$ cat src/rtl/matrix_read_sequencer_if.sv
// Read-side bus of the matrix read sequencer:
// RAM read port plus the tagged element stream.
interface matrix_read_sequencer_if #(
  parameter int DW = 8,
  parameter int AW = 4,
  parameter int CW = 3
);
  logic          rd_en;
  logic [AW-1:0] rd_addr;
  logic [DW-1:0] rd_data;
  logic          out_valid;
  logic          out_ready;
  logic [DW-1:0] out_data;
  logic [CW-1:0] out_row;
  logic [CW-1:0] out_col;
  logic          out_last;

  modport master (
    output rd_en, rd_addr,
    output out_valid, out_data,
    output out_row, out_col, out_last,
    input  rd_data, out_ready
  );

  modport slave (
    input  rd_en, rd_addr,
    input  out_valid, out_data,
    input  out_row, out_col, out_last,
    output rd_data, out_ready
  );
endinterface

$ cat src/rtl/matrix_read_sequencer.sv
// Walks a DIM x DIM matrix in a 1-cycle RAM and
// streams elements tagged with row, col and last.
module matrix_read_sequencer #(
  parameter int DIM       = 3,
  parameter int DW        = 8,
  parameter int TRANSPOSE = 0
) (
  input  logic clk,
  input  logic rst,
  input  logic start,
  output logic busy,
  output logic done,
  matrix_read_sequencer_if.master bus
);
  localparam int N  = DIM * DIM;
  localparam int AW = $clog2(DIM*DIM-1) + 1;
  localparam int CW = $clog2(DIM) + 1;
  localparam int IW = $clog2(N + 1) + 1;
  localparam logic [CW-1:0] IMAX = CW'(DIM - 1);

  typedef enum logic [1:0] {
    IDLE, READ, DRAIN, DONE
  } state_t;

  typedef struct packed {
    logic [DW-1:0] data;
    logic [CW-1:0] row;
    logic [CW-1:0] col;
    logic          last;
  } ent_t;

  state_t        state_q, state_d;
  logic [CW-1:0] row_q, row_d;
  logic [CW-1:0] col_q, col_d;
  logic [IW-1:0] issued_q, issued_d;
  logic          inflight_q, inflight_d;
  logic [CW-1:0] inf_row_q, inf_row_d;
  logic [CW-1:0] inf_col_q, inf_col_d;
  logic          inf_last_q, inf_last_d;
  ent_t          ent0_q, ent0_d;
  ent_t          ent1_q, ent1_d;
  logic [1:0]    occ_q, occ_d;

  ent_t arr;
  ent_t head;
  logic valid;
  logic pop;
  logic rd_en;
  logic last_issue;

  // Head of stream: buffered entry, else the word
  // arriving from RAM this cycle (no bubble).
  always_comb begin
    arr = '{data: bus.rd_data,
            row:  inf_row_q,
            col:  inf_col_q,
            last: inf_last_q};
    valid = (occ_q != 2'd0) | inflight_q;
    head = '0;
    if (occ_q != 2'd0) begin
      head = ent0_q;
    end else if (inflight_q) begin
      head = arr;
    end
    pop = valid & bus.out_ready;
  end

  // Issue a read only if its data has a slot.
  always_comb begin
    last_issue = (issued_q == IW'(N - 1));
    rd_en = (state_q == READ)
          & (issued_q < IW'(N))
          & (({1'b0, occ_q}
              + {2'b0, inflight_q} < 3'd2)
             | pop);
  end

  // Two-entry FIFO: store arrivals not consumed
  // directly, shift on pop.
  always_comb begin
    ent0_d = ent0_q;
    ent1_d = ent1_q;
    occ_d  = occ_q;
    unique case (occ_q)
      2'd0: begin
        if (inflight_q & ~pop) begin
          ent0_d = arr;
          occ_d  = 2'd1;
        end
      end
      2'd1: begin
        if (pop) begin
          if (inflight_q) ent0_d = arr;
          else            occ_d  = 2'd0;
        end else if (inflight_q) begin
          ent1_d = arr;
          occ_d  = 2'd2;
        end
      end
      default: begin
        if (pop) begin
          ent0_d = ent1_q;
          if (inflight_q) ent1_d = arr;
          else            occ_d  = 2'd1;
        end
      end
    endcase
  end

  // Scan control and index counters.
  always_comb begin
    state_d    = state_q;
    row_d      = row_q;
    col_d      = col_q;
    issued_d   = issued_q;
    inflight_d = rd_en;
    inf_row_d  = inf_row_q;
    inf_col_d  = inf_col_q;
    inf_last_d = inf_last_q;
    if (rd_en) begin
      inf_row_d  = row_q;
      inf_col_d  = col_q;
      inf_last_d = last_issue;
    end
    unique case (state_q)
      IDLE: begin
        if (start) begin
          state_d  = READ;
          row_d    = '0;
          col_d    = '0;
          issued_d = '0;
        end
      end
      READ: begin
        if (rd_en) begin
          issued_d = issued_q + IW'(1);
          if (TRANSPOSE == 0) begin
            if (col_q == IMAX) begin
              col_d = '0;
              row_d = (row_q == IMAX) ? '0
                    : row_q + CW'(1);
            end else begin
              col_d = col_q + CW'(1);
            end
          end else begin
            if (row_q == IMAX) begin
              row_d = '0;
              col_d = (col_q == IMAX) ? '0
                    : col_q + CW'(1);
            end else begin
              row_d = row_q + CW'(1);
            end
          end
          if (last_issue) state_d = DRAIN;
        end
      end
      DRAIN: begin
        if (occ_d == 2'd0) state_d = DONE;
      end
      DONE:    state_d = IDLE;
      default: state_d = IDLE;
    endcase
  end

  // Drive status and bus outputs.
  always_comb begin
    busy = (state_q == READ)
         | (state_q == DRAIN);
    done = (state_q == DONE);
    bus.rd_en   = rd_en;
    bus.rd_addr = AW'(32'(row_q) * DIM
                      + 32'(col_q));
    bus.out_valid = valid;
    bus.out_data  = head.data;
    bus.out_row   = head.row;
    bus.out_col   = head.col;
    bus.out_last  = head.last;
  end

  // State registers, cleared asynchronously.
  always_ff @(posedge clk or posedge rst) begin
    if (rst) begin
      state_q    <= IDLE;
      row_q      <= '0;
      col_q      <= '0;
      issued_q   <= '0;
      inflight_q <= 1'b0;
      inf_row_q  <= '0;
      inf_col_q  <= '0;
      inf_last_q <= 1'b0;
      ent0_q     <= '0;
      ent1_q     <= '0;
      occ_q      <= 2'd0;
    end else begin
      state_q    <= state_d;
      row_q      <= row_d;
      col_q      <= col_d;
      issued_q   <= issued_d;
      inflight_q <= inflight_d;
      inf_row_q  <= inf_row_d;
      inf_col_q  <= inf_col_d;
      inf_last_q <= inf_last_d;
      ent0_q     <= ent0_d;
      ent1_q     <= ent1_d;
      occ_q      <= occ_d;
    end
  end
endmodule
$ cat src/flat_wrapper.sv
// flat-port wrapper written by rule: the top's interface ports become plain ports
module matrix_read_sequencer_flat 
#(
  parameter int DIM       = 3,
  parameter int DW        = 8,
  parameter int TRANSPOSE = 0
)
  (clk, rst, start, busy, done, bus_rd_en, bus_rd_addr, bus_out_valid, bus_out_data, bus_out_row, bus_out_col, bus_out_last, bus_rd_data, bus_out_ready);
  matrix_read_sequencer_if #(.DW(DW)) bus_i ();
  input  logic clk;
  input  logic rst;
  input  logic start;
  output logic busy;
  output logic done;
  output wire logic [$bits(bus_i.rd_en)-1:0] bus_rd_en;
  output wire logic [$bits(bus_i.rd_addr)-1:0] bus_rd_addr;
  output wire logic [$bits(bus_i.out_valid)-1:0] bus_out_valid;
  output wire logic [$bits(bus_i.out_data)-1:0] bus_out_data;
  output wire logic [$bits(bus_i.out_row)-1:0] bus_out_row;
  output wire logic [$bits(bus_i.out_col)-1:0] bus_out_col;
  output wire logic [$bits(bus_i.out_last)-1:0] bus_out_last;
  input wire logic [$bits(bus_i.rd_data)-1:0] bus_rd_data;
  input wire logic [$bits(bus_i.out_ready)-1:0] bus_out_ready;
  assign bus_rd_en = bus_i.rd_en;
  assign bus_rd_addr = bus_i.rd_addr;
  assign bus_out_valid = bus_i.out_valid;
  assign bus_out_data = bus_i.out_data;
  assign bus_out_row = bus_i.out_row;
  assign bus_out_col = bus_i.out_col;
  assign bus_out_last = bus_i.out_last;
  assign bus_i.rd_data = bus_rd_data;
  assign bus_i.out_ready = bus_out_ready;
  matrix_read_sequencer #(.DIM(DIM), .DW(DW), .TRANSPOSE(TRANSPOSE)) u_core (.clk(clk), .rst(rst), .start(start), .busy(busy), .done(done), .bus(bus_i));
endmodule
$ cat config.mk
export PLATFORM = asap7
export DESIGN_NAME = matrix_read_sequencer_flat
export DESIGN_NICKNAME = d
export VERILOG_FILES = /design/src/rtl/matrix_read_sequencer_if.sv /design/src/rtl/matrix_read_sequencer.sv /design/src/flat_wrapper.sv
export SDC_FILE = /design/constraint.sdc
export NUM_CORES = 1
export LEC_CHECK = 0
export BUFFER_PORTS_ARGS = -buffer_cell BUFx2_ASAP7_75t_R
export CAP_MARGIN = 10
export CORE_ASPECT_RATIO = 1.2
export CORE_MARGIN = 2
export CORE_UTILIZATION = 48
export CORNER = TC
export CTS_CLUSTER_DIAMETER = 10
export DETAILED_ROUTE_END_ITERATION = 6
export PLACE_DENSITY_LB_ADDON = 0.2
export SLEW_MARGIN = 20
export SYNTH_ARGS = -nofsm -noshare
export SYNTH_HDL_FRONTEND = slang
export SYNTH_SLANG_ARGS = --single-unit
$ cat constraint.sdc
# times in ps, capacitances in fF
create_clock -name clk -period 350 [get_ports clk]
set_input_delay 0 -clock clk [delete_from_list [all_inputs] [get_ports clk]]
set_output_delay 0 -clock clk [all_outputs]
set_load 1 [all_outputs]
$ cat asap7_excerpts/config.mk
# From asap7/config.mk (excerpt)
# A value set with ?= is a default, which the design's own settings replace.
export DONT_USE_CELLS          = *x1p*_ASAP7* *xp*_ASAP7*
export DONT_USE_CELLS          += SDF* ICG*
export MIN_ROUTING_LAYER       ?= M2
export MIN_CLK_ROUTING_LAYER   ?= M4
export MAX_ROUTING_LAYER       ?= M7
$ cat asap7_excerpts/tech.lef
# From asap7/lef/asap7_tech_1x_201209.lef (excerpt)
LAYER M2
  TYPE ROUTING ;
  DIRECTION HORIZONTAL ;
  WIDTH 0.018 ;
  PITCH 0.045 0.036 ;
END M2
LAYER M3
  TYPE ROUTING ;
  DIRECTION VERTICAL ;
  PITCH 0.036 ;
  WIDTH 0.018 ;
END M3
LAYER M4
  TYPE ROUTING ;
  DIRECTION HORIZONTAL ;
  PITCH 0.048 ;
  WIDTH 0.024 ;
END M4
LAYER M5
  TYPE ROUTING ;
  DIRECTION VERTICAL ;
  PITCH 0.048 ;
  WIDTH 0.024 ;
END M5
LAYER M6
  TYPE ROUTING ;
  DIRECTION HORIZONTAL ;
  PITCH 0.064 ;
  WIDTH 0.032 ;
END M6
LAYER M7
  TYPE ROUTING ;
  DIRECTION VERTICAL ;
  PITCH 0.064 ;
  WIDTH 0.032 ;
  TYPE ROUTING ;
  DIRECTION VERTICAL ;
END M7
# From asap7/lef/asap7sc7p5t_28_R_1x_220121a.lef (excerpt)
SITE asap7sc7p5t
  CLASS CORE ;
  SIZE 0.054 BY 0.270 ;
END asap7sc7p5t
$ cat asap7_excerpts/setRC.tcl
# From asap7/setRC.tcl (excerpt)
# kohm/um and fF/um, for estimates until the routed wires are extracted.
set_layer_rc -layer M2 -resistance 4.62311E-02 -capacitance 1.84542E-01
set_layer_rc -layer M3 -resistance 3.63251E-02 -capacitance 1.53955E-01
set_layer_rc -layer M4 -resistance 2.03083E-02 -capacitance 1.89434E-01
set_layer_rc -layer M5 -resistance 1.93005E-02 -capacitance 1.71593E-01
set_layer_rc -layer M6 -resistance 1.18619E-02 -capacitance 1.76146E-01
set_layer_rc -layer M7 -resistance 1.25311E-02 -capacitance 1.47030E-01
set_wire_rc -signal -resistance 3.23151E-02 -capacitance 1.73323E-01
set_wire_rc -clock -resistance 5.13971E-02 -capacitance 1.44549E-01
$ cat asap7_excerpts/cells.lib
/* Excerpt of the cell library that the flow read, with its values unchanged. It holds, for a
   selection of cell families, the type with the most instances after synthesis (run 1). It also
   covers part of the worst setup path after layout (run 1). Some of that path's arcs have their
   delay table, with only the index points near the path's slews and loads. Of an arc's conditions,
   only those that set its delay on the path are kept. All files have the units and conditions of
   the first. Other cells, attributes and tables are omitted. */
/* asap7/lib/NLDM/asap7sc7p5t_INVBUF_RVT_TT_nldm_220122.lib.gz */
library (asap7sc7p5t_INVBUF_RVT_TT_nldm_211120) {
  delay_model : table_lookup;
  capacitive_load_unit (1,ff);
  leakage_power_unit : "1pW";
  time_unit : "1ps";
  voltage_unit : "1V";
  input_threshold_pct_fall : 50;
  input_threshold_pct_rise : 50;
  nom_temperature : 25;
  nom_voltage : 0.7;
  output_threshold_pct_fall : 50;
  output_threshold_pct_rise : 50;
  slew_lower_threshold_pct_fall : 10;
  slew_lower_threshold_pct_rise : 10;
  slew_upper_threshold_pct_fall : 90;
  slew_upper_threshold_pct_rise : 90;
  operating_conditions (PVT_0P7V_25C) {
    process : 1;
    temperature : 25;
    voltage : 0.7;
  }
  lu_table_template (delay_template_7x7_x1) {
    variable_1 : input_net_transition;
    variable_2 : total_output_net_capacitance;
  }
  cell (BUFx2_ASAP7_75t_R) {
    area : 0.0729;
    pin (Y) {
      direction : output;
      function : "A";
      timing () {
        related_pin : "A";
        timing_sense : positive_unate;
        timing_type : combinational;
        cell_fall (delay_template_7x7_x1) {
          index_1 ("5, 10");
          index_2 ("1.44, 2.88");
          values ( \
            "18.469, 21.5177", \
            "20.1543, 23.2247" \
          );
        }
      }
    }
    pin (A) {
      direction : input;
      capacitance : 0.534279;
    }
  }
  cell (INVx1_ASAP7_75t_R) {
    area : 0.04374;
    leakage_power () {
      value : 51.1588;
    }
    pin (Y) {
      direction : output;
      function : "!A";
    }
    pin (A) {
      direction : input;
      capacitance : 0.619928;
    }
  }
}
/* asap7/lib/NLDM/asap7sc7p5t_OA_RVT_TT_nldm_211120.lib.gz */
library (asap7sc7p5t_OA_RVT_TT_nldm_211120) {
  cell (OA21x2_ASAP7_75t_R) {
    area : 0.10206;
    leakage_power () {
      value : 177.822;
    }
    pin (Y) {
      direction : output;
      function : "(A1 * B) + (A2 * B)";
    }
    pin (A1) {
      direction : input;
      capacitance : 0.554684;
    }
    pin (A2) {
      direction : input;
      capacitance : 0.584891;
    }
    pin (B) {
      direction : input;
      capacitance : 0.572654;
    }
  }
}
/* asap7/lib/NLDM/asap7sc7p5t_SEQ_RVT_TT_nldm_220123.lib */
library (asap7sc7p5t_SEQ_RVT_TT_nldm_220123) {
  lu_table_template (delay_template_7x7) {
    variable_1 : input_net_transition;
    variable_2 : total_output_net_capacitance;
  }
  cell (DFFASRHQNx1_ASAP7_75t_R) {
    area : 0.37908;
    leakage_power () {
      value : 288.555;
    }
    pin (QN) {
      direction : output;
      function : "IQN";
      timing () {
        related_pin : "CLK";
        timing_sense : non_unate;
        timing_type : rising_edge;
        cell_fall (delay_template_7x7) {
          index_1 ("20, 40, 80");
          index_2 ("2.88, 5.76");
          values ( \
            "72.3062, 85.7377", \
            "77.9739, 91.4094", \
            "86.1947, 99.6339" \
          );
        }
      }
    }
    pin (CLK) {
      direction : input;
      capacitance : 0.462899;
    }
    pin (D) {
      direction : input;
      capacitance : 0.561679;
    }
    pin (RESETN) {
      direction : input;
      capacitance : 0.73979;
    }
    pin (SETN) {
      direction : input;
      capacitance : 1.07945;
    }
    ff (IQN,IQNN) {
      clear : "!SETN";
      clocked_on : "CLK";
      next_state : "!D";
      preset : "!RESETN";
    }
  }
}
/* asap7/lib/NLDM/asap7sc7p5t_SIMPLE_RVT_TT_nldm_211120.lib.gz */
library (asap7sc7p5t_SIMPLE_RVT_TT_nldm_211120) {
  lu_table_template (delay_template_7x7_x1) {
    variable_1 : input_net_transition;
    variable_2 : total_output_net_capacitance;
  }
  cell (AND3x1_ASAP7_75t_R) {
    area : 0.08748;
    pin (Y) {
      direction : output;
      function : "(A * B * C)";
      timing () {
        related_pin : "C";
        timing_sense : positive_unate;
        timing_type : combinational;
        cell_fall (delay_template_7x7_x1) {
          index_1 ("20, 40, 80");
          index_2 ("1.44, 2.88, 5.76");
          values ( \
            "23.1757, 28.1149, 37.596", \
            "28.7748, 33.8401, 43.3522", \
            "36.483, 41.5734, 51.1135" \
          );
        }
      }
    }
    pin (A) {
      direction : input;
      capacitance : 0.589755;
    }
    pin (B) {
      direction : input;
      capacitance : 0.553015;
    }
    pin (C) {
      direction : input;
      capacitance : 0.55229;
    }
  }
  cell (FAx1_ASAP7_75t_R) {
    area : 0.20412;
    pin (CON) {
      direction : output;
      function : "(!A * !B) + (!A * !CI) + (!B * !CI)";
      timing () {
        related_pin : "B";
        timing_sense : negative_unate;
        timing_type : combinational;
        when : "(!A * CI)";
        cell_rise (delay_template_7x7_x1) {
          index_1 ("40, 80, 160");
          index_2 ("0.72, 1.44, 2.88");
          values ( \
            "31.3969, 37.3889, 48.8179", \
            "40.8673, 48.7859, 62.1696", \
            "53.9354, 64.2032, 82.0379" \
          );
        }
      }
      timing () {
        related_pin : "CI";
        timing_sense : negative_unate;
        timing_type : combinational;
        when : "(!A * B)";
        cell_rise (delay_template_7x7_x1) {
          index_1 ("5, 10, 20, 40");
          index_2 ("0.72, 1.44, 2.88");
          values ( \
            "18.5292, 24.3588, 35.7799", \
            "20.0723, 25.8776, 37.3081", \
            "23.0903, 28.9828, 40.3977", \
            "29.4827, 35.5839, 47.0042" \
          );
        }
      }
    }
    pin (SN) {
      direction : output;
      function : "(A * B * !CI) + (A * !B * CI) + (!A * B * CI) + (!A * !B * !CI)";
    }
    pin (A) {
      direction : input;
      capacitance : 1.82696;
    }
    pin (B) {
      direction : input;
      capacitance : 1.99671;
    }
    pin (CI) {
      direction : input;
      capacitance : 1.49446;
    }
  }
  cell (NAND2x1_ASAP7_75t_R) {
    area : 0.08748;
    leakage_power () {
      value : 91.2355;
    }
    pin (Y) {
      direction : output;
      function : "(!A) + (!B)";
    }
    pin (A) {
      direction : input;
      capacitance : 0.990183;
    }
    pin (B) {
      direction : input;
      capacitance : 0.990331;
    }
  }
  cell (XNOR2x2_ASAP7_75t_R) {
    area : 0.16038;
    pin (Y) {
      direction : output;
      function : "(A * B) + (!A * !B)";
      timing () {
        related_pin : "A";
        timing_sense : negative_unate;
        timing_type : combinational;
        when : "!B";
        cell_fall (delay_template_7x7_x1) {
          index_1 ("40, 80");
          index_2 ("1.44, 2.88");
          values ( \
            "43.2003, 46.8208", \
            "49.7252, 53.332" \
          );
        }
      }
    }
    pin (A) {
      direction : input;
      capacitance : 0.972655;
    }
    pin (B) {
      direction : input;
      capacitance : 0.940348;
    }
  }
}
-- Yosys cells after proc, flatten, opt, wreduce, memory -nomap -nowiden
Cells that the tools add are included.
- add/sub/neg operators: 5
- bitwise operators: 9
- order comparisons: 2
- $mul: 1
- eq/ne operators: 16
- mux-type cells: 34
- reductions and logical operators: 12
- operators by type and width (cell ; number):
    2-to-1 mux 15 bit ; 9
    case mux 15 bit (2 select lines) ; 2
    2-to-1 mux 2 bit ; 10
    2-to-1 mux 3 bit ; 6
    != test 2 x 1 -> 1 bit, second input constant ; 6
    case mux 3 bit (2 select lines) ; 2
    AND reduction 4 bit ; 3
    2-to-1 mux 5 bit ; 2
    case mux 5 bit (2 select lines) ; 1
    case mux 2 bit (4 select lines) ; 1
    nonzero test 2 bit ; 4
    adder 3 x 1 -> 3 bit, second input constant ; 2
    == test 3 x 2 -> 1 bit, second input constant ; 2
    zero test 2 bit ; 3
    != test 2 bit, second input constant ; 3
    AND reduction 3 bit ; 2
    adder 5 x 1 -> 5 bit, second input constant ; 1
    == test 5 x 4 -> 1 bit, second input constant ; 1
    < comparator 5 x 4 -> 1 bit, second input constant ; 1
    adder 4 x 3 -> 4 bit ; 1
    bitwise AND 1 bit ; 4
    == test 2 x 1 -> 1 bit, second input constant ; 2
    == test 2 bit, second input constant ; 2
    multiplier 3 x 2 -> 4 bit, second input constant ; 1
    5 further kinds ; 8
- register bits after elaboration: 53
- output and inout bits: 23

-- Depth between registers and ports, before layout
Gate-level depths: netlist (run 1).
- word-level depth: 10
- mapped depth: 7
- depth with buffers taken out: 6

-- Worst setup path before layout (run 1)
OpenSTA, ideal clock, no wires.
- kind: reg2reg
- from: reg u_core.inflight_q
- to: reg u_core.row_q[0]
- cell stages (with the launch flop): 8
- setup time: 27.9 ps
- required time: 322.1 ps
- arrival time: 267.7 ps
- path buffers: 2
- setup slack: 54.4 ps
- cells stage by stage: DFFASRHQNx1 > BUFx3 > OR3x2 > OA211x2 > BUFx6f > OA21x2 > OA211x2 > AOI21x1
- word-level cells in the longest chain between the ends: 6
- RTL lines (element ; RTL line ; text):
    start, declared ; matrix_read_sequencer.sv:36 ; logic inflight_q, inflight_d;
    start signal, assigned ; matrix_read_sequencer.sv:199 ; inflight_q <= inflight_d;
    adder 2 x 1 -> 3 bit / bitwise OR 1 bit (equally long branches) ; matrix_read_sequencer.sv:74, matrix_read_sequencer.sv:58 ;
    < comparator 3 x 2 -> 1 bit / bitwise AND 1 bit (equally long branches) ; matrix_read_sequencer.sv:74, matrix_read_sequencer.sv:65 ;
    bitwise OR 1 bit * ; matrix_read_sequencer.sv:75 ; | pop);
    bitwise AND 1 bit * ; matrix_read_sequencer.sv:73 ; & (({1'b0, occ_q}
    != test 2 x 1 -> 1 bit (no source line) * ; - ;
    AND reduction 4 bit (no source line) * ; - ;
    end signal, assigned ; matrix_read_sequencer.sv:196 ; row_q <= row_d;
    end, declared ; matrix_read_sequencer.sv:33 ; logic [CW-1:0] row_q, row_d;
Every way passes the cells marked *; elsewhere a longest branch is shown, timed or not.
A chain may end at the register's enable or synchronous reset.

-- Final worst setup path (run 1)
- from: reg u_core.col_q[1]
- to: out bus_rd_addr[3]
- word-level cells in the longest chain between the ends: 1
- RTL lines (element ; RTL line ; text):
    start, declared ; matrix_read_sequencer.sv:34 ; logic [CW-1:0] col_q, col_d;
    start signal, assigned ; matrix_read_sequencer.sv:197 ; col_q <= col_d;
    adder 4 x 3 -> 4 bit ; matrix_read_sequencer.sv:172 ; + 32'(col_q));
    end, declared ; flat_wrapper.sv:16 ; output wire logic [$bits(bus_i.rd_addr)-1:0] bus_rd_addr;
Every way passes these cells.

-- The excerpt's cells in the synthesized netlist (run 1)
- instances and area (cell ; number ; total area (sq um)):
    DFFASRHQNx1 ; 53 ; 20.091
    INVx1 ; 34 ; 1.487
    NAND2x1 ; 27 ; 2.362
    OA21x2 ; 24 ; 2.449
    BUFx2 ; 15 ; 1.094
    AND3x1 ; 10 ; 0.875
    XNOR2x2 ; 5 ; 0.802
    FAx1 ; 2 ; 0.408
    other types (25) ; 125 ; 13.924
    all cells ; 295 ; 43.492

-- Slew, load and delay along the final worst setup path (run 1)
Loads are pin plus wire capacitance. Wire resistance can move a delay away from a plain table lookup.
- kind: reg2out
- launch clock arrival: 58.6 ps
- arc by arc (cell ; timing arc ; edge in and out ; input wire delay (ps) ; slew at the input (ps) ; load (fF) ; cell delay (ps) ; arrival at the output (ps)):
    DFFASRHQNx1 ; CLK->QN ; rise->fall ; 0.0 ; 46.3 ; 4.31 ; 85.6 ; 144.2
    FAx1 ; B->CON ; fall->rise ; 0.7 ; 49.9 ; 1.85 ; 43.6 ; 188.5
    FAx1 ; CON->SN ; rise->fall ; 0.0 ; 56.1 ; 1.41 ; 25.9 ; 214.3
    AND3x1 ; C->Y ; fall->fall ; 0.1 ; 46.4 ; 1.56 ; 30.4 ; 244.8
    FAx1 ; CI->CON ; fall->rise ; 0.1 ; 14.8 ; 1.17 ; 25.1 ; 270.0
    XNOR2x2 ; A->Y ; rise->fall ; 0.1 ; 43.8 ; 0.80 ; 42.2 ; 312.3
    BUFx2 ; A->Y ; fall->fall ; 0.1 ; 9.9 ; 1.16 ; 19.5 ; 331.8
- arrival time: 332.0 ps
- required time: 350.0 ps
- setup slack: 18.0 ps

==> results of run 1 <==
==> sequential cells by signal (all words and copies together) (netlist names) <==
register and flops:
u_core.ent0_q 15, u_core.ent1_q 15, u_core.occ_q 2, u_core.inf_last_q 1, u_core.col_q 3, u_core.inflight_q 1
u_core.inf_col_q 3, u_core.inf_row_q 3, u_core.state_q 2, u_core.issued_q 5, u_core.row_q 3
==> worst min-delay path by stage <==
stage / endpoint / slack, ps
global route: u_core.ent1_q[7]$_DFFE_PP0P_ / 2
finish: u_core.ent1_q[7]$_DFFE_PP0P_ / 6
global placement: u_core.ent1_q[14]$_DFFE_PP0P_ / 29
detailed placement: u_core.ent1_q[14]$_DFFE_PP0P_ / 29
CTS: u_core.ent1_q[7]$_DFFE_PP0P_ / 4
floorplan: u_core.ent1_q[10]$_DFFE_PP0P_ / 11
==> worst max-delay path: cells and delay by family (launching register included) <==
kind	cells	cell delay, ps
fa+ha+maj	2	95
flops	1	86
xor+xnor	1	42
simple gates	1	30
buf+inv	1	19
==> power by group through the flow <==
stage                     Sequential, mW  Combinational [mW]  Clock (mW)
after floorplan                    0.386               0.532           0
after global placement             0.396               0.644           0
after detailed placement           0.398               0.650           0
after CTS                          0.386               0.682      0.0853
after global routing               0.392               0.729      0.0908
final                              0.385               0.690      0.0835
==> metal layers <==
metal  track usage  routed length (um)  vias up
M7               0                   0        -
M6               0                   0        0
M5         0.01118                  15        0
M4         0.01817                  81       24
M3          0.1221                 458      182
M2          0.1276                 318     1730
M1               -                   -     1200
==> placed cells by master (no fill, tap or decap), drive strengths merged, types with 3 or more instances in the layout <==
cell type and count:
BUF 89, DFFASRHQN 53, TIEHI 53, INV 36, NAND2 27, OA21 24
AO21 22, AND2 21, OAI21 17, AO221 15, OAI22 15, AND3 10
NOR2 6, XNOR2 5, AOI21 4, OR3 3, OR2 3
==> through the flow <==
stage	area (um^2)	setup slack [ps]	TNS (ps)
floorplan	45.77	54.39	0
global placement	49.97	45.53	0
detailed placement	49.97	42.34	0
CTS	52.90	6.849	0
global route	53.84	-0.2842	-0.2842
finish	53.84	18.02	0
==> Yosys cell counts (2+ instances only) <==
master,instances
OAI22x1,15
OR4x1,2
AND2x2,21
AOI21x1,4
AO21x1,22
OAI21x1,17
DFFASRHQNx1,53
NAND2x1,27
OA211x2,2
BUFx2,15
OR2x2,2
OR3x1,2
AND3x1,10
XNOR2x2,5
AO221x1,15
XOR2x2,2
AND5x1,2
OA21x2,24
FAx1,2
NOR2x1,6
BUFx3,2
INVx1,34
==> timing repair <==
action	CTS	global route
pin swaps	0	1
setup buffers	2	2
cloned	0	0
hold buffers	29	3
resized for setup	0	1
endpoints found under the hold margin	75	21
setup endpoints to repair	1	2
==> layout make-up <==
type	instances	area [um^2]
flip-flops and latches	53	20.09
clock inverters	1	0.07290
inverters	35	1.560
repair buffers	83	6.678
tie cells	53	2.318
multi-input cells	187	20.34
fillers	505	34.25
well taps	76	2.216
clock buffers	6	0.5686
==> kinds of logic (layout without fill, tap and decap cells) <==
kind of cell               after synthesis  count (layout)
xor gates and xnor gates                 7               7
AOI/OAI and AO/OA                      103             103
other                                    1              53
and+or+nand+nor                         75              75
DFF                                     53              53
adders and majority gates                2               2
buffers and inverters                   54             125
==> flow_metrics.tcl, run 1 <==
set metrics [dict create \
    grt_pass1_wl_um 1432 \
    worst_path_most_repeated_cell "FAx1" \
    hold_depth 5 \
    swShare 0.4098 \
    ant_nets 0 \
    synth_ff_type "DFFASRHQNx1" \
    synth_area_leaders "DFFASRHQNx1 46%, OA21x2 5.6%, NAND2x1 5.4%, AO221x1 5.0%, OAI22x1 5.0%" \
    synth-compound-area-share 0.2766 \
    antenna_cells 0 \
    layout-drive-gt1-share 0.3636 \
    yosys_warnings 1 \
    final_util 0.6112 \
    power_mw 1.159 \
    hold_class "input port to register" \
    ir_worst_vdd_uv 5139 \
    period_share 0.9485 \
    cp_cell_sequence "FAx1 -> AND3x1 -> FAx1 -> XNOR2x2 -> BUFx2" \
    p_seq_frac 0.332 \
    hold-worst-slack_ps 6.283 \
    cp-start-kind "register" \
    avgSynthCellArea_um2 0.1474 \
    cts.path.max_buffers 2 \
    synthXorXnorAreaFrac 0.02581 \
    comb_power_share 0.596 \
    grt_pass1_vias 2872 \
    routed_wirelength_um 873 \
    dp.cells 449 \
    switchingPower_uw 474.9 \
    setup_violations 0 \
    vias 3136 \
    ys_types 33 \
    place.gp.congestion 0.5549 \
    core_um2 88.09 \
    synth_largest_area_cell "DFFASRHQNx1" \
    die-width_um 12.69 \
    synth-simple-area-share 0.1545 \
    regToRegSetupSlack_ps 30 \
    grt_max_degree 54 \
    worst-setup-path-type "register to output pin" \
    path_clk_slew_ps 48 \
    synthCells 295 \
    critPathSlowestCell "DFFASRHQNx1" \
    skew_ps 6.976 \
    rows 38 \
    ys_seq_area_frac 0.4620 \
    regToRegStartpoint "u_core.occ_q[1]$_DFF_PP0_" \
    ff2ff_path_depth 7 \
    hold_violations 0 \
    start_util 0.4937 \
    dieHeight_um 14.43 \
    status "finished, final reports clean" \
    slew_viol_final 0 \
    synth_fa_ha_area_frac 0.009387 \
    cts_inserted_buffers 5 \
    crit_fanout 4 \
    max_stage_delay_ps 86 \
    cts_tree "built" \
    layout_min_cycle_time_ps 332.0 \
    synth_comb_area_leader "compound AO/OA/AOI/OAI gates" \
    portBuffers 34 \
    wl_per_cell_um 1.767 \
    syn-cell-area_um2 43.49 \
    drtIter0Drc 141 \
    areaGrowthSynthToFinish_pct 23.80 \
    maxSlewHeadroom 0.4782 \
    maxCapViolations 0 \
    first_pass_iters 4 \
    power_density_mw_per_mm2 21520 \
    crit_path_end "bus_rd_addr[3]" \
    hold_start "bus_rd_data[0]" \
    intPower_uw 683.8 \
    crit_start "u_core.col_q[1]$_DFFE_PP0P_" \
    clock-root-buffer "BUFx2" \
    crit_required_ps 350 \
    final_cells 494 \
    synth_top_area_share 0.4620 \
    dieArea_um2 183.1 \
    power_frac_clock 0.072 \
    grt_overflow_total 0 \
    synthArstFlopShare 1.000 \
    cts.sinks 53 \
    worstPathArrival_ps 332 \
    drc 0 \
    clock_latency_ps 59 \
    endpoint_kind "output pin" \
    grt.total_usage 0.05765 \
    ys_ff_latch 53 \
    tightest_slew_ps 167.0 \
    reg2reg_to "u_core.ent1_q[8]$_DFFE_PP0P_" \
    io_pins 35 \
    dp_hpwl_um 603.2 \
    vias_per_cell 6.348 \
    fmax_mhz 3012 \
    h-tree-depth 2 \
    num-nets-final 432 \
    leakage_nw 35.83 \
]
(Power assumes the default switching activity.)
==> inputs of run 2 (changes only) <==
--- a/config.mk
+++ b/config.mk
@@ -14,6 +14,7 @@
 export CTS_CLUSTER_DIAMETER = 10
 export DETAILED_ROUTE_END_ITERATION = 6
 export PLACE_DENSITY_LB_ADDON = 0.2
+export RECOVER_POWER = 25
 export SLEW_MARGIN = 20
 export SYNTH_ARGS = -nofsm -noshare
 export SYNTH_HDL_FRONTEND = slang
==> run 2 against run 1 <==
Against the previous run: total power hardly changed; sequential share of layout area up 0.14 points; cell count unchanged; final area down 0.38%; wire length is 0.11% higher; critical path depth unchanged; first-iteration DRC count fell by 7.1%; critical endpoint unchanged; highest routed layer unchanged.
==> flow_metrics.tcl, run 2 (synthesized netlist as in run 1, its figures left out) <==
set metrics [dict create \
    grt_max_degree 54 \
    grt_overflow_total 0 \
    final_cell_mix "72 x BUFx2, 53 x DFFASRHQNx1, 53 x TIEHIx1" \
    first_pass_iters 4 \
    hold_class "input port to register" \
    power_mw 1.158 \
    comb_power_share 0.595 \
    h-tree-depth 2 \
    worst-setup-path-type "register to output pin" \
    start_util 0.4937 \
    wl_per_cell_um 1.769 \
    power_frac_clock 0.072 \
    worst_slack_ps 17.36 \
    maxCapViolations 0 \
    p_seq_frac 0.332 \
    layout-drive-gt1-share 0.3612 \
    swShare 0.4102 \
    dp_slack_ps 42.34 \
    rows 38 \
    mostFrequentLayoutCell "BUFx2" \
    fillCellCount 508 \
    leakage_nw 35.47 \
    cp-start-kind "register" \
    cp_cell_sequence "FAx1 -> AND3x1 -> FAx1 -> XNOR2x2 -> BUFx2" \
    path_buf_inv 1 \
    fmax_mhz 3006 \
    setup_violations 0 \
    hold_violations 0 \
    crit_required_ps 350 \
    cts.path.max_buffers 2 \
    critical_path.top_delay_family "adder cells" \
    intPower_uw 683.2 \
    critPathSlowestCell "DFFASRHQNx1" \
    dieArea_um2 183.1 \
    io_pins 35 \
    worst_path_most_repeated_cell "FAx1" \
    drtIter0Drc 131 \
    core_um2 88.09 \
    clock_latency_ps 59 \
    path_clk_slew_ps 48 \
    maxSlewHeadroom 0.4769 \
    areaGrowthSynthToFinish_pct 23.33 \
    routed_wirelength_um 874 \
    crit_fanout 4 \
    vias 3119 \
    slew_viol_final 0 \
    skew_ps 7.377 \
    final_util 0.6089 \
    ir_worst_vdd_uv 5144 \
    reg_top3 "u_core.ent0_q (15), u_core.ent1_q (15), u_core.issued_q (5)" \
    endpoint_kind "output pin" \
    cts.sinks 53 \
    dp_hpwl_um 603.2 \
    grt_pass1_vias 2872 \
    layout_min_cycle_time_ps 332.6 \
    power_density_mw_per_mm2 21590 \
    period_share 0.9504 \
    antenna_cells 0 \
    clock-root-buffer "BUFx2" \
    drc 0 \
    num-nets-final 432 \
    tightest_slew_ps 167.4 \
    place.gp.congestion 0.5549 \
    dieHeight_um 14.43 \
    portBuffers 34 \
    vias_per_cell 6.314 \
    worstPathArrival_ps 333 \
    ant_nets 0 \
    grt_pass1_wl_um 1432 \
    grt.total_usage 0.05765 \
    cts_tree "built" \
    die-width_um 12.69 \
    max_stage_delay_ps 86 \
    status "finished, final reports clean" \
    cts_inserted_buffers 5 \
    switchingPower_uw 475.1 \
]
==> run 2: cell types whose count changed in the layout (fill, tap and decap cells not counted) <==
cell     change
BUFx12f      -1
BUFx2        +1
INVx1        +1
INVx2        -1
==> run 2: worst min-delay path: stages <==
cell and delay, ps:
BUFx2 15, BUFx2 17, BUFx2 18, OA21x2 22, BUFx2 17
==> run 2: metrics by stage <==
step                hold slack, ps  std cells  TNS, ps  cell area, um^2
finish                       5.933        494        0            53.64
global route                 2.483        494  -0.2842            53.64
CTS                          3.932        487        0            52.90
detailed placement           29.13        449        0            49.97
global placement             28.94        449        0            49.97
floorplan                    10.67        347        0            45.77
==> run 2: power by group through the flow <==
stage	Clock [mW]	Combinational [mW]	Sequential [mW]
global placement	0	0.644	0.396
finish	0.0839	0.690	0.385
CTS	0.0853	0.682	0.386
detailed placement	0	0.650	0.398
global route	0.0908	0.728	0.392
floorplan	0	0.532	0.386
==> run 2: path summary, 6_finish.rpt <==
path | startpoint | end | slack, ps | depth (start not counted)
worst max register to register | u_core.occ_q[1]$_DFF_PP0_ | u_core.ent1_q[8]$_DFFE_PP0P_ | 29 | 7
max in group asynchronous | rst | u_core.inf_row_q[0]$_DFFE_PP0P_ | 158 | 8
worst min register to register | u_core.ent0_q[10]$_DFFE_PP0P_ | u_core.ent0_q[10]$_DFFE_PP0P_ | 56 | 1
worst min-delay path | bus_rd_data[2] | u_core.ent1_q[9]$_DFFE_PP0P_ | 6 | 5
min in group asynchronous | rst | u_core.ent1_q[7]$_DFFE_PP0P_ | 27 | 6
worst max-delay path | u_core.col_q[1]$_DFFE_PP0P_ | bus_rd_addr[3] | 17 | 5
==> run 2: layer usage <==
layer	track usage	routed length, um	part of all wire
M7	0	0	0
M6	0	0	0
M5	0.01118	15	0.017
M4	0.01817	70	0.080
M3	0.1221	461	0.53
M2	0.1276	327	0.37
==> run 2: area by class of cell <==
class,count,area [um^2],area share
Clock buffer,6,0.5686,0.01060
Tap cell,76,2.216,0.04132
Multi-Input combinational cell,187,20.34,0.3792
Clock inverter,1,0.07290,0.001359
Sequential cell,53,20.09,0.3746
Inverter,35,1.545,0.02881
Tie cell,53,2.318,0.04322
Timing Repair Buffer,83,6.488,0.1210
==> run 2: repair_timing <==
action,in CTS,in global routing
endpoints found under the setup margin,1,2
gates resized for setup,0,1
endpoints found under the hold margin,75,21
hold buffers,29,3
pin swaps,0,1
setup buffers,2,2
==> inputs of run 3 (changes only) <==
--- a/config.mk
+++ b/config.mk
@@ -15,6 +15,7 @@
 export DETAILED_ROUTE_END_ITERATION = 6
 export PLACE_DENSITY_LB_ADDON = 0.2
 export RECOVER_POWER = 25
+export REMOVE_ABC_BUFFERS = 1
 export SLEW_MARGIN = 20
 export SYNTH_ARGS = -nofsm -noshare
 export SYNTH_HDL_FRONTEND = slang
==> run 3 against run 2 <==
Against the previous run: sequential power about the same; sequential share of layout area increased by 0.071 points; critical path type unchanged; non-clock buffer count decreased by 1; combinational power decreased by 1%; first-iteration DRC count decreased by 44%; clock skew decreased by 2.1 ps; clock power increased by 15%; final area decreased by 0.19%; cell count unchanged; die area unchanged; highest routed layer unchanged.
==> flow_metrics.tcl, run 3 (synthesized netlist as in run 1, its figures left out) <==
set metrics [dict create \
    fillCellCount 492 \
    cp-start-kind "register" \
    leakage_nw 35.22 \
    h-tree-depth 2 \
    routed_wirelength_um 828 \
    hold_depth 5 \
    layout-drive-gt1-share 0.3589 \
    core_um2 88.09 \
    rows 38 \
    worst-setup-path-type "register to output pin" \
    hold_class "input port to register" \
    cts.sinks 53 \
    reg_top3 "u_core.ent0_q (15), u_core.ent1_q (15), u_core.issued_q (5)" \
    intPower_uw 691.3 \
    dp.cells 447 \
    slew_viol_final 0 \
    final_util 0.6077 \
    hold_path_end "u_core.ent1_q[12]$_DFFE_PP0P_" \
    drtIter0Drc 74 \
    power_frac_clock 0.083 \
    layout_min_cycle_time_ps 333.7 \
    ant_nets 0 \
    die-width_um 12.69 \
    regToRegSetupSlack_ps 51 \
    worstPathArrival_ps 334 \
    comb_power_share 0.585 \
    tns_ps 0 \
    maxCapViolations 0 \
    finalInstanceArea_um2 53.54 \
    grt_max_degree 54 \
    drc 0 \
    start_util 0.4937 \
    reg2reg_to "u_core.col_q[2]$_DFFE_PP0P_" \
    crit_required_ps 350 \
    clock_latency_ps 58 \
    regArea_um2 20.09 \
    vias 3058 \
    hold_start "bus_rd_data[5]" \
    cts.path.max_buffers 2 \
    grt_pass1_vias 2874 \
    switchingPower_uw 471.4 \
    multi_input_area_um2 20.28 \
    post_dp_cell_area_um2 49.79 \
    grt_pass1_wl_um 1378 \
    final_cells 494 \
    hold_violations 0 \
    place.gp.congestion 0.5355 \
    final_cell_mix "74 x BUFx2, 53 x DFFASRHQNx1, 53 x TIEHIx1" \
    dieArea_um2 183.1 \
    status "finished, final reports clean" \
    ir_worst_vdd_uv 5586 \
    antenna_cells 0 \
    skew_ps 5.299 \
    ff2ff_path_depth 6 \
    fmax_mhz 2997 \
    regToRegStartpoint "u_core.issued_q[1]$_DFFE_PP0P_" \
    clock-root-buffer "BUFx2" \
    mostFrequentLayoutCell "BUFx2" \
    dp_hpwl_um 591.8 \
    endpoint_kind "output pin" \
    num-nets-final 431 \
    swShare 0.4054 \
    path_clk_slew_ps 48 \
    grt.total_usage 0.05581 \
    portBuffers 34 \
    first_pass_iters 4 \
    dieHeight_um 14.43 \
    wl_per_cell_um 1.676 \
    hold-worst-slack_ps 5.152 \
    crit_fanout 5 \
    power_density_mw_per_mm2 21720 \
    setup_violations 0 \
    period_share 0.9533 \
    cts_inserted_buffers 5 \
    vias_per_cell 6.190 \
    tightest_slew_ps 161.1 \
    grt_overflow_total 0 \
    p_seq_frac 0.332 \
    areaGrowthSynthToFinish_pct 23.10 \
    cts_tree "built" \
    io_pins 35 \
    maxSlewHeadroom 0.4966 \
]
run 3: worst max-delay path by stage:
stage / from / depth (start not counted) / slack, ps / endpoint
after CTS: u_core.row_q[1]$_DFFE_PP0P_ / 5 / 2 / bus_rd_addr[3]
after global placement: u_core.issued_q[1]$_DFFE_PP0P_ / 6 / 65 / u_core.col_q[2]$_DFFE_PP0P_
after floorplan: u_core.occ_q[1]$_DFF_PP0_ / 4 / -73 / u_core.ent1_q[0]$_DFFE_PP0P_
after detailed placement: u_core.issued_q[1]$_DFFE_PP0P_ / 6 / 59 / u_core.col_q[2]$_DFFE_PP0P_
final: u_core.row_q[1]$_DFFE_PP0P_ / 5 / 16 / bus_rd_addr[3]
after global routing: u_core.row_q[1]$_DFFE_PP0P_ / 5 / -1 / bus_rd_addr[3]
run 3: worst max-delay path, stage by stage (launching register included):
cell and delay [ps]:
DFFASRHQNx1 90, FAx1 67, AND3x1 30, FAx1 26, XNOR2x2 42, BUFx2 19
run 3: through the flow:
step	worst slack [ps]	total power, mW
floorplan	-72.99	0.8824
global placement	65.37	1.036
detailed placement	59.30	1.041
CTS	1.886	1.158
global route	-1.350	1.215
finish	16.33	1.163
run 3: area by class of cell:
type | instances | area share
Multi-Input combinational cell | 187 | 0.3788
Sequential cell | 53 | 0.3753
Timing Repair Buffer | 82 | 0.1163
Tie cell | 53 | 0.04330
Tap cell | 76 | 0.04139
Inverter | 35 | 0.02887
Clock buffer | 7 | 0.01443
Clock inverter | 1 | 0.001634
run 3: power by group through the flow:
stage	sequential [mW]	combinational (mW)	clock, mW
after global placement	0.395	0.641	0
final	0.386	0.680	0.0967
after CTS	0.387	0.673	0.0988
after global routing	0.393	0.718	0.104
after floorplan	0.396	0.486	0
after detailed placement	0.397	0.644	0
run 3: routing by layer:
layer | global-route usage | wire [um] | up-vias
M1 | - | - | 1199
M2 | 0.1126 | 297 | 1722
M3 | 0.1256 | 463 | 114
M4 | 0.01774 | 47 | 23
M5 | 0.01294 | 20 | 0
M6 | 0 | 0 | 0
M7 | 0 | 0 | -
run 3: what timing repair did:
action,CTS,global route
hold endpoints to repair,75,21
endpoints found under the setup margin,1,2
pin swaps,0,1
gates resized for setup,0,0
setup buffers,1,3
hold buffers,29,4
